### config.mk
export PLATFORM = ihp-sg13g2
export DESIGN_NAME = uart_tx_arbiter
export DESIGN_NICKNAME = d
export VERILOG_FILES = /design/src/rtl/uart_tx_arbiter.sv
export SDC_FILE = /design/constraint.sdc
export NUM_CORES = 1
export LEC_CHECK = 0
export BUFFER_PORTS_ARGS = -buffer_cell sg13g2_buf_4
export CAP_MARGIN = 20
export CORE_MARGIN = 30
export CORE_UTILIZATION = 35
export DETAILED_ROUTE_END_ITERATION = 10
export SLEW_MARGIN = 5
export SYNTH_ARGS = -nofsm -noshare
export SYNTH_HDL_FRONTEND = slang
export SYNTH_SLANG_ARGS = --single-unit
### constraint.sdc
create_clock -name clk -period 1.2 [get_ports clk]
set_input_delay 0.24 -clock clk [delete_from_list [all_inputs] [get_ports clk]]
set_output_delay 0.24 -clock clk [all_outputs]
set_load 0.01 [all_outputs]
### src/rtl/uart_tx_arbiter.sv
// rtl/uart_tx_arbiter.sv - packet-granular round-robin arbiter sharing one UART transmit byte stream.
// Optional requester-ID prefix byte per grant: UART_ARB_ID_PREFIX_EN.
module uart_tx_arbiter #(
    parameter int NREQ    = 4,
    parameter int MAX_PKT = 64
`ifdef UART_ARB_ID_PREFIX_EN
    ,
    parameter logic [7:0] ID_BASE = 8'h30
`endif
) (
    input  logic                     clk,
    input  logic                     rst,
    input  logic [NREQ*8-1:0]        req_data,
    input  logic [NREQ-1:0]          req_valid,
    input  logic [NREQ-1:0]          req_last,
    output logic [NREQ-1:0]          req_ready,
    output logic [7:0]               out_data,
    output logic                     out_valid,
    input  logic                     out_ready,
    output logic [$clog2(NREQ)-1:0]  grant_id,
    output logic                     busy,
    output logic                     trunc
);
    localparam int IDW = $clog2(NREQ);
    localparam int CW  = $clog2(MAX_PKT + 1);
    localparam logic [CW-1:0] MAX_CNT = CW'(MAX_PKT);

`ifdef UART_ARB_ID_PREFIX_EN
    typedef enum logic [1:0] {ARB, XFER, PREFIX} state_t;
`else
    typedef enum logic [1:0] {ARB, XFER} state_t;
`endif

    state_t          state_q, state_d;
    logic [IDW-1:0]  last_grant;
    logic [CW-1:0]   count;
    logic [CW-1:0]   count_inc;
    logic [IDW-1:0]  pick;
    logic [IDW-1:0]  cand;
    logic            found;
    logic            xfer_beat;
    int              idx;

    assign count_inc = count + CW'(1);

    // Rotating priority search starting just after the previous owner.
    always_comb begin
        pick  = '0;
        cand  = '0;
        found = 1'b0;
        idx   = 0;
        for (int i = 1; i <= NREQ; i++) begin
            idx  = (int'(last_grant) + i) % NREQ;
            cand = IDW'(idx);
            if (!found && req_valid[cand]) begin
                found = 1'b1;
                pick  = cand;
            end
        end
    end

    always_comb begin
        state_d   = state_q;
        out_valid = 1'b0;
        out_data  = 8'h00;
        req_ready = '0;
        xfer_beat = 1'b0;
        case (state_q)
            ARB: begin
                if (found) begin
`ifdef UART_ARB_ID_PREFIX_EN
                    state_d = PREFIX;
`else
                    state_d = XFER;
`endif
                end
            end
`ifdef UART_ARB_ID_PREFIX_EN
            PREFIX: begin
                out_valid = 1'b1;
                out_data  = ID_BASE + 8'(grant_id);
                if (out_ready) state_d = XFER;
            end
`endif
            XFER: begin
                out_valid           = req_valid[grant_id];
                out_data            = req_data[8*grant_id +: 8];
                req_ready[grant_id] = out_ready;
                xfer_beat           = req_valid[grant_id] && out_ready;
                if (xfer_beat && (req_last[grant_id] || count_inc == MAX_CNT))
                    state_d = ARB;
            end
            default: state_d = ARB;
        endcase
    end

    always_ff @(posedge clk) begin
        if (rst) begin
            state_q    <= ARB;
            busy       <= 1'b0;
            grant_id   <= '0;
            trunc      <= 1'b0;
            count      <= '0;
            last_grant <= IDW'(NREQ - 1);
        end else begin
            state_q <= state_d;
            trunc   <= 1'b0;
            if (state_q == ARB && found) begin
                grant_id <= pick;
                busy     <= 1'b1;
                count    <= '0;
            end
            if (xfer_beat) begin
                count <= count_inc;
                // A final byte on the MAX_PKT beat is a normal release, not a truncation.
                if (req_last[grant_id]) begin
                    busy       <= 1'b0;
                    last_grant <= grant_id;
                end else if (count_inc == MAX_CNT) begin
                    busy       <= 1'b0;
                    last_grant <= grant_id;
                    trunc      <= 1'b1;
                end
            end
        end
    end
endmodule

==> key figures, run 1 <==
Run status
  – Status: finished, final reports clean

Timing
  – Slew Limit Fails: 0
  – Setup Skew: 0.793 ps
  – Hold Vio Cnt, Final: 0
  – Minimum clock period: 1140 ps
  – Final period utilization: 94.8%
  – Setup TNS: 0 ps
  – Slew @ Worst Pin: 239 ps
  – Pins over their fanout limit: 0
  – Normalized max-slew margin: 90.5%
  – Setup Viol. Count Final: 0
  – Unrepaired setup endpoints after global routing: true
  – Fmax achieved: 879 MHz

GRT
  – Largest net degree at the start of global routing: 9
  – Initial antenna violation count: 0
  – Total GRT Usage: 4.54%
  – Number of global-route vias before repair: 1164
  – Grt ovf: 0
  – First-pass GRT wire length: 8720 um

Layout
  – Final net count: 252
  – Area taken by flip-flops and latches: 689 um2
  – Antenna Cells: 0
  – Area growth from synthesis to layout: 55.0%
  – Fillers: 298
  – Finished Cell Area: 3040 um2
  – Area of the multi-input gates: 1160 um2
  – Share of layout cells above drive strength 1: 35.7%

Pwr
  – Power per standard cell area: 390 nW/um2
  – VDD IR-drop max: 2.88 mV
  – P_leak: 167 nW

Placed design
  – DP Wirelength: 5250 um
  – Placed inst area: 2940 um2
  – IO Port Bufs: 59
  – RePlAce Congestion: 0.499

Clocking
  – Clk Latency, worst-skew pair: 170 ps
  – Clock tree buffer depth: 2
  – H-tree levels: 1
  – Clock transition at path regs: 50 ps
  – Clock root cell: buf_4
  – Clock sink total: 14
  – CTS buffer count: 3
  – Hold_buf cts: 0
  – CTS tree: built

Floorplan
  – Die footprint: 18200 um2
  – IO Count: 60
  – Starting Density: 36.7%
  – Core Rows: 19
  – CORE AREA: 5340 um2
  – Die Wd: 135 um
  – Tapcells: 0
  – Die Y: 135 um

Critical path
  – Crit. Startpoint: grant_id[0]
  – CP max-delay cell: dfrbpq_2
  – Startpoint type of the worst setup path: flop
  – CP Cell Sequence: buf_8 > buf_2 > inv_1 > nor3_1 > buf_4
  – Critical path type: reg -> out
  – CP endpoint kind: output pin
  – Crit path max fanout: 6
  – Buf+Inv Stages, Crit Path: 4
  – Worst path max stage delay: 230 ps
  – Reg2reg start: grant_id[0]
  – Largest delay share family, worst path: buffers and inverters
  – Signal arrival time at the worst endpoint: 900 ps
  – Required time worst endpoint: 960 ps

Route
  – Drt first pass iters: 4
  – Antenna-violating nets left: 0
  – Number of vias per cell: 5.68
  – Vias: 1176
  – DRT iter0 DRCs: 54
  – Routed len/inst: 28.5 um
  – Routed WL: 5900 um
  – # DRC: 0

Logic synthesis
  – Synth Area per Inst: 16.0 um2
  – FF+latch count, synth: 14
  – Ys Warns: 1
  – Gate Count Post-Synth: 123
  – Synth cell types: 28
  – Seq/Total Area, Yosys: 34.9%
  – Cell Area, Synth: 1960 um2

Worst hold path
  – Hold WC Path Type: in -> reg
  – HP Start: rst

Flow run
  – MaxCap Viol Count: 0
-- worst paths after layout --
kind	endpoint	slack, ps	depth (start not counted)
worst min register to register	busy	300	2
worst max-delay path	req_ready[1]	60	5
worst max register to register	last_grant[0]	70	5
worst min-delay path	count[2]	290	3
-- worst min-delay path, cell delays in order --
cell and delay (ps):
buf_4 70, or2_1 70, o21ai_1 50
-- layout make-up --
cell class	instances	area share [%]
Clock buffer	3	1.43
Timing Repair Buffer	73	32.9
Tie cell	14	3.34
Multi-Input combinational cell	95	38.2
Sequential cell	14	22.7
Inverter	8	1.49
-- per-stage QoR --
stage	setup slack [ps]	hold WS [ps]	utilization [%]	std cells	power, W
after detailed placement	-3.76	295	55.0	202	0.000995
after global placement	38.7	289	55.0	202	0.000988
after global routing	-6.67	290	56.9	207	0.00123
final	63.0	288	56.9	207	0.00119
after CTS	8.08	281	56.3	205	0.00119
after floorplan	119	273	-	136	0.000831
-- synth_stat cells --
cell | number | share of area, %
a22oi_1 | 2 | 1.1
and4_1 | 2 | 1.5
buf_8 | 1 | 1.2
buf_2 | 1 | 0.46
buf_1 | 2 | 0.74
nand4_1 | 2 | 1.1
nor4_1 | 1 | 0.55
o21ai_1 | 14 | 6.5
and2_1 | 12 | 5.5
xor2_1 | 1 | 0.74
and2_2 | 1 | 0.55
nor3_1 | 4 | 1.8
mux4_1 | 10 | 19
tiehi | 1 | 0.37
nor3_2 | 1 | 0.83
mux2_1 | 1 | 0.92
dfrbpq_1 | 14 | 35
a21o_1 | 1 | 0.65
inv_1 | 7 | 1.9
nor2_1 | 12 | 4.4
inv_2 | 1 | 0.37
nand2b_1 | 4 | 1.8
buf_4 | 1 | 0.74
nor2b_1 | 3 | 1.4
a21oi_1 | 8 | 3.7
or2_1 | 3 | 1.4
nand3_1 | 5 | 2.3
nand2_1 | 8 | 3.0
-- sequential cells by signal (all words and copies together), names as in the netlist --
register,cells
busy,1
count,7
grant_id,2
last_grant,2
state_q,1
trunc,1
-- power by group --
part	internal (W)	switching [W]
combinational	0.000221	0.000126
clock	0.0000923	0.0000931
sequential	0.000642	0.0000127
total	0.000955	0.000231
-- cell usage in the layout (no fill, tap or decap) --
cell	n
mux2_1	1
nand4_1	2
buf_2	5
nor2b_1	3
tiehi	14
o21ai_1	14
inv_1	7
a21o_1	1
nor2_1	12
nand3_1	5
buf_4	62
buf_1	7
and4_1	2
a22oi_1	2
xor2_1	1
dfrbpq_1	12
nor3_2	1
a21oi_1	8
nor4_1	1
and2_1	12
inv_2	1
mux4_1	10
dfrbpq_2	2
nor3_1	4
nand2b_1	4
and2_2	1
nand2_1	8
buf_8	2
or2_1	3
-- cell families (layout without fill, tap and decap cells) --
logic type / after synthesis / in the layout / share of synthesized area [%]
xor gates and xnor gates: 1 / 1 / 0.739
buffers and inverters: 13 / 84 / 5.45
DFF: 14 / 14 / 34.9
other: 1 / 14 / 0.370
and+or+nand+nor: 58 / 58 / 26.2
muxes: 11 / 11 / 20.3
AOI/OAI and AO/OA: 25 / 25 / 11.9
-- metal layers --
layer | part of all wire (%) | global-route usage (%) | routed length (um)
Metal2 | 61 | 12.8 | 3620
Metal3 | 36 | 6.11 | 2120
Metal4 | 2.7 | 0 | 160
Metal5 | 0 | 0 | 0
-- timing repair --
item                                    CTS  global route
setup buffers                             0             2
resized for setup                         7             5
endpoints found under the setup margin   12            14
pin swaps                                 0             2
hold endpoints to repair                  0             0
(Power assumes the default switching activity.)
==> inputs of run 2 (changes only) <==
- RECOVER_POWER: unset -> 50
==> key figures, run 2 (synthesized netlist as in run 1, its figures left out) <==
Route
  – DRT iter0 DRCs: 42 (-22%)
  – Number of vias per cell: 5.70 (+0.26%)
  – Routed WL: 5910 um (about the same)
  – Drt first pass iters: 4 (unchanged)
  – # DRC: 0 (unchanged)
  – Routed len/inst: 28.5 um (about the same)
  – Antenna-violating nets left: 0 (unchanged)
  – Vias: 1179 (+0.26%)

Critical path
  – Worst Reg-to-Reg Cells: 5 (unchanged)
  – Crit path max fanout: 6 (unchanged)
  – CP Cell Sequence: buf_8 > buf_2 > inv_1 > nor3_1 > buf_4
  – Required time worst endpoint: 960 ps (about the same)
  – Startpoint type of the worst setup path: flop
  – Worst path max stage delay: 230 ps (about the same)
  – CP max-delay cell: dfrbpq_2
  – R2R setup slack: 80 ps (about the same)
  – Signal arrival time at the worst endpoint: 900 ps (about the same)
  – Buf+Inv Stages, Crit Path: 4 (unchanged)
  – Reg2reg end: last_grant[0]
  – Reg2reg start: grant_id[0]
  – CP endpoint kind: output pin
  – Largest delay share family, worst path: buffers and inverters
  – Crit. Startpoint: grant_id[0]
  – Critical path type: reg -> out

Layout
  – Reg with most FFs: count
  – Share of layout cells above drive strength 1: 33.3% (-2.4 points)
  – Antenna Cells: 0 (unchanged)
  – Largest registers: count: 7 flops, grant_id: 2 flops, last_grant: 2 flops
  – Most common cell after layout, fill and taps aside: buf_4
  – Area growth from synthesis to layout: 53.7%
  – Max reg flops: 7 (unchanged)
  – Final core utilization: 56.5% (-0.48 points)
  – Fillers: 301 (+1.0%)
  – Most frequent cells in the layout: 59 x buf_4, 14 x o21ai_1, 14 x tiehi
  – Finished Cell Area: 3020 um2 (-0.83%)
  – Final net count: 252 (unchanged)

GRT
  – Total GRT Usage: 4.54% (unchanged)
  – First-pass GRT wire length: 8720 um (unchanged)
  – Number of global-route vias before repair: 1164 (unchanged)
  – Grt ovf: 0 (unchanged)
  – Largest net degree at the start of global routing: 9 (unchanged)
  – Initial antenna violation count: 0 (unchanged)

Timing
  – Setup WS post-layout: 63.4 ps (+0.447 ps)
  – Unrepaired setup endpoints after global routing: true
  – Final period utilization: 94.7% (about the same)
  – Minimum clock period: 1140 ps (-0.447 ps)
  – Normalized max-slew margin: 90.5% (about the same)
  – Slew @ Worst Pin: 239 ps (+0.737 ps)
  – Setup Skew: 0.865 ps (+0.0720 ps)
  – Setup Viol. Count Final: 0 (unchanged)
  – Pins over their fanout limit: 0 (unchanged)
  – Fmax achieved: 880 MHz (about the same)
  – Slew Limit Fails: 0 (unchanged)
  – Hold Vio Cnt, Final: 0 (unchanged)

Worst hold path
  – Hold WC Path Type: in -> reg
  – HP Start: rst
  – WHS Path Cells: 3 (unchanged)
  – Hold EP: count[2]

Placed design
  – Worst slack, placed: -3.76 ps (unchanged)
  – Placed inst area: 2940 um2 (unchanged)
  – DP Wirelength: 5250 um (unchanged)
  – IO Port Bufs: 59 (unchanged)
  – RePlAce Congestion: 0.499 (unchanged)

Pwr
  – VDD IR-drop max: 2.88 mV (about the same)
  – Power per standard cell area: 391 nW/um2 (+0.37%)
  – P_leak: 167 nW (+0.40%)

Clocking
  – Clock tree buffer depth: 2 (unchanged)
  – Clock root cell: buf_4
  – Clk Latency, worst-skew pair: 170 ps (about the same)
  – Clock transition at path regs: 50 ps (about the same)
  – Hold_buf cts: 0 (unchanged)
  – H-tree levels: 1 (unchanged)
  – Clock sink total: 14 (unchanged)
  – CTS buffer count: 3 (unchanged)
  – CTS tree: built

Floorplan
  – Die Wd: 135 um (unchanged)
  – Die Y: 135 um (unchanged)
  – IO Count: 60 (unchanged)
  – Die footprint: 18200 um2 (unchanged)
  – CORE AREA: 5340 um2 (unchanged)
  – Tapcells: 0 (unchanged)
  – Core Rows: 19 (unchanged)
  – Starting Density: 36.7% (unchanged)

Run status
  – Status: finished, final reports clean

Flow run
  – MaxCap Viol Count: 0 (unchanged)
-- run 2: cell count changes in the layout (fill, tap and decap cells not counted) --
cell	change
and2_1	+1
and2_2	-1
buf_1	+4
buf_2	-1
buf_4	-3
-- run 2: worst max path at each step --
stage	slack, ps	cells after the start	to
final	60	5	req_ready[1]
after global routing	-7	5	last_grant[0]
after CTS	8	4	out_data[6]
after detailed placement	-4	5	req_ready[1]
after global placement	40	5	req_ready[1]
after floorplan	120	4	out_data[0]
-- run 2: timing repair --
action | 4_1_cts | 5_1_grt
pin swaps | 0 | 2
endpoints found under the setup margin | 12 | 14
cloned | 0 | 0
setup buffers | 0 | 2
resized for setup | 7 | 5
-- run 2: report_power, final --
| group | internal [W] | switching (W) |
|---|---|---|
| Clock | 0.0000923 | 0.0000933 |
| Combinational | 0.000216 | 0.000125 |
| Sequential | 0.000642 | 0.0000125 |
-- run 2: layout make-up --
cell class	count	area (um2)	share of cell area, %
inverter	8	45.4	1.50
timing repair buffer	73	976	32.4
multi-input combinational	95	1160	38.5
clock buffer	3	43.5	1.44
sequential	14	689	22.9
tie	14	102	3.37
-- run 2: through the flow --
step / hold WS, ps / std cells / total power [W] / setup TNS (ps)
CTS: 281 / 205 / 0.00119 / 0
detailed placement: 295 / 202 / 0.000995 / -3.76
floorplan: 273 / 136 / 0.000831 / 0
global placement: 289 / 202 / 0.000988 / 0
finish: 287 / 207 / 0.00118 / 0
global route: 290 / 207 / 0.00123 / -13.3
-- run 2: per-layer routing --
metal,GRT usage (%),up-vias,share of wire [%],routed length (um)
Metal2,12.8,545,62,3690
Metal5,0,-,0,0
Metal3,6.11,20,36,2140
Metal4,0,0,1.4,80
Metal1,-,614,-,-
-- run 2: worst min-delay path: stages --
cell	delay, ps
buf_4	70
or2_1	70
o21ai_1	50
==> inputs of run 3 (changes only) <==
- ABC_AREA: unset -> 1
- CORE_MARGIN: 30 -> 17
==> key figures, run 3 <==
Pwr
  – P_leak: 170 nW (+1.5%)
  – Power per standard cell area: 393 nW/um2 (+0.37%)
  – VDD IR-drop max: 5.03 mV (+75%)

Logic synthesis
  – Area contributors post-synth: dfrbpq_1 31%, nand2_1 16%, a22oi_1 7.9%, nor2_1 7.6%, a21oi_1 6.6%
  – Ys Warns: 1 (unchanged)
  – Cell Area, Synth: 2190 um2 (+11%)
  – Yosys top cell area share: 31.4% (-3.6 points)
  – Count leader, synth: nand2_1
  – Seq/Total Area, Yosys: 31.4% (-3.6 points)
  – Synth top cells by count: 48 x nand2_1, 23 x nor2_1, 16 x a21oi_1, 16 x a22oi_1, 15 x inv_1
  – FF+latch count, synth: 14 (unchanged)
  – Synth cell types: 25 (-11%)
  – Synth Area per Inst: 11.7 um2 (-27%)
  – Top_reg_cell synth: dfrbpq_1
  – Gate Count Post-Synth: 187 (+52%)
  – Cell type with the largest total area after synthesis: dfrbpq_1

Layout
  – Most common cell after layout, fill and taps aside: buf_4
  – Most frequent cells in the layout: 58 x buf_4, 37 x nand2_1, 21 x nor2_1, 21 x buf_1
  – Final net count: 340 (+35%)
  – Finished Cell Area: 3670 um2 (+22%)
  – Largest registers: count: 7 flops, grant_id: 2 flops, last_grant: 2 flops
  – Fillers: 339 (+13%)
  – Share of layout cells above drive strength 1: 41.7% (+8.4 points)
  – Antenna Cells: 0 (unchanged)
  – Reg with most FFs: count
  – Max reg flops: 7 (unchanged)
  – Area growth from synthesis to layout: 67.8%

Floorplan
  – Die footprint: 12800 um2 (-30%)
  – Starting Density: 36.8% (about the same)
  – Die Y: 113 um (-16%)
  – Core Rows: 20 (+1)
  – Die Wd: 113 um (-16%)
  – IO Count: 60 (unchanged)
  – CORE AREA: 5950 um2 (+11%)
  – Tapcells: 0 (unchanged)

Critical path
  – Required time worst endpoint: 960 ps (about the same)
  – CP endpoint kind: output pin
  – Crit path max fanout: 5 (-1)
  – Signal arrival time at the worst endpoint: 1010 ps (+110 ps)
  – Worst Reg-to-Reg Cells: 12 (+7)
  – Startpoint type of the worst setup path: flop
  – Critical path type: reg -> out

Run status
  – Violated checks: negative setup slack
  – Status: complete, but fails checks

Route
  – Antenna-violating nets left: 0 (unchanged)
  – WL Metal4: 129 um (+61%)
  – Routed len/inst: 21.3 um (-25%)
  – # DRC: 0 (unchanged)
  – Drt first pass iters: 4 (unchanged)
  – Vias: 1527 (+30%)
  – Metal3 WL: 3110 um (+45%)
  – Routed WL: 6280 um (+6.2%)
  – Number of vias per cell: 5.18 (-9.1%)
  – DRT Metal2 WL: 3020 um (-18%)
  – DRT iter0 DRCs: 69 (+64%)

Clocking
  – Clock transition at path regs: 50 ps (about the same)
  – Clock tree buffer depth: 2 (unchanged)
  – Clock sink total: 14 (unchanged)
  – Clock root cell: buf_4
  – CTS buffer count: 3 (unchanged)
  – Hold_buf cts: 0 (unchanged)
  – Clk Latency, worst-skew pair: 170 ps (about the same)
  – H-tree levels: 1 (unchanged)
  – CTS tree: built

Timing
  – Pins over their fanout limit: 0 (unchanged)
  – Minimum clock period: 1250 ps (+113 ps)
  – Slew @ Worst Pin: 183 ps (-56.1 ps)
  – Hold Slack: 205 ps (-81.9 ps)
  – Fmax achieved: 800 MHz (-9.1%)
  – Setup Skew: 0.219 ps (-0.646 ps)
  – Setup WS post-layout: -50.0 ps (-113 ps)
  – Unrepaired setup endpoints after global routing: true
  – Final period utilization: 104% (+9.5 points)
  – Hold Vio Cnt, Final: 0 (unchanged)
  – Setup Viol. Count Final: 10 (+10)
  – Normalized max-slew margin: 92.7% (+2.2 points)
  – Slew Limit Fails: 0 (unchanged)

GRT
  – GRT Max-Usage Layer: Metal2
  – Total GRT Usage: 6.30% (+1.8 points)
  – Metal4 global-route usage: 0% (unchanged)
  – Grt ovf: 0 (unchanged)
  – Global-route Metal2 utilization: 14.7% (+1.9 points)
  – Number of global-route vias before repair: 1504 (+29%)
  – First-pass GRT wire length: 9120 um (+4.5%)
  – Metal3 Track Usage GR: 10.9% (+4.8 points)
  – Initial antenna violation count: 0 (unchanged)
  – Largest net degree at the start of global routing: 9 (unchanged)

Flow run
  – MaxCap Viol Count: 0 (unchanged)

Placed design
  – RePlAce Congestion: 0.458 (-8.3%)
  – DP Wirelength: 4960 um (-5.4%)
  – Placed inst area: 3220 um2 (+9.4%)
  – IO Port Bufs: 59 (unchanged)

Worst hold path
  – WHS Path Cells: 2 (-1)
  – Hold WC Path Type: in -> reg
run 3: changes by cell type in the layout (fill, tap and decap cells not counted), sizes merged, moves of 13 or more:
cell,change
a22oi,+14
and2,-13
buf,+23
nand2,+45
nor2,+18
run 3: metal layers:
layer	share of wire [%]	vias to the layer above
Metal1	-	831
Metal2	48	663
Metal3	50	31
Metal4	2.1	2
Metal5	0.18	-
run 3: cells by family (layout without fill, tap and decap cells):
logic type / Yosys count / in the layout / synth area share (%)
AOI/OAI and AO/OA: 43 / 43 / 19.8
xor gates and xnor gates: 2 / 2 / 1.33
buffers and inverters: 23 / 118 / 8.54
DFF: 14 / 14 / 31.4
other: 1 / 14 / 0.332
and+or+nand+nor: 104 / 104 / 38.7
run 3: final timing paths:
path                             startpoint          end  slack (ps)
worst min register to register     count[2]     count[2]         300
worst max-delay path            grant_id[0]  out_data[0]         -50
worst min-delay path                    rst   state_q[0]         210
worst max register to register  grant_id[0]     count[6]         -10
run 3: area by class of cell:
cell class / instances / area [um2] / share of cell area, %
tie cells: 14 / 102 / 2.77
clock buffers: 3 / 43.5 / 1.19
multi-input cells: 149 / 1410 / 38.3
inverters: 18 / 109 / 2.96
flip-flops and latches: 14 / 691 / 18.8
repair buffers: 97 / 1320 / 36.0
run 3: metrics by stage:
| step | setup WS, ps | total power, W | std cells | setup TNS [ps] | utilization (%) |
|---|---|---|---|---|---|
| after global routing | -114 | 0.00152 | 295 | -1510 | 61.7 |
| after floorplan | 134 | 0.000887 | 200 | 0 | - |
| after detailed placement | 23.5 | 0.00110 | 273 | 0 | 54.0 |
| after CTS | -16.6 | 0.00138 | 289 | -86.8 | 58.1 |
| after global placement | 46.3 | 0.00110 | 273 | 0 | 54.0 |
| final | -50.0 | 0.00144 | 295 | -198 | 61.7 |
run 3: worst max-delay path, cell delays in order, from the launching register on:
cell	delay (ps)
dfrbpq_2	220
buf_8	90
nor2_2	70
buf_8	100
buf_8	70
a22oi_1	60
a21oi_1	100
buf_4	120
run 3: power breakdown:
part | total (W) | internal (W) | switching (W)
Sequential | 0.000670 | 0.000651 | 0.0000194
Combinational | 0.000588 | 0.000332 | 0.000256
Clock | 0.000185 | 0.0000923 | 0.0000922
Total | 0.00144 | 0.00108 | 0.000367
run 3: repair_timing:
item	CTS	global route
endpoints found under the setup margin	10	24
gates resized for setup	19	31
pin swaps	6	9
setup buffers	13	6
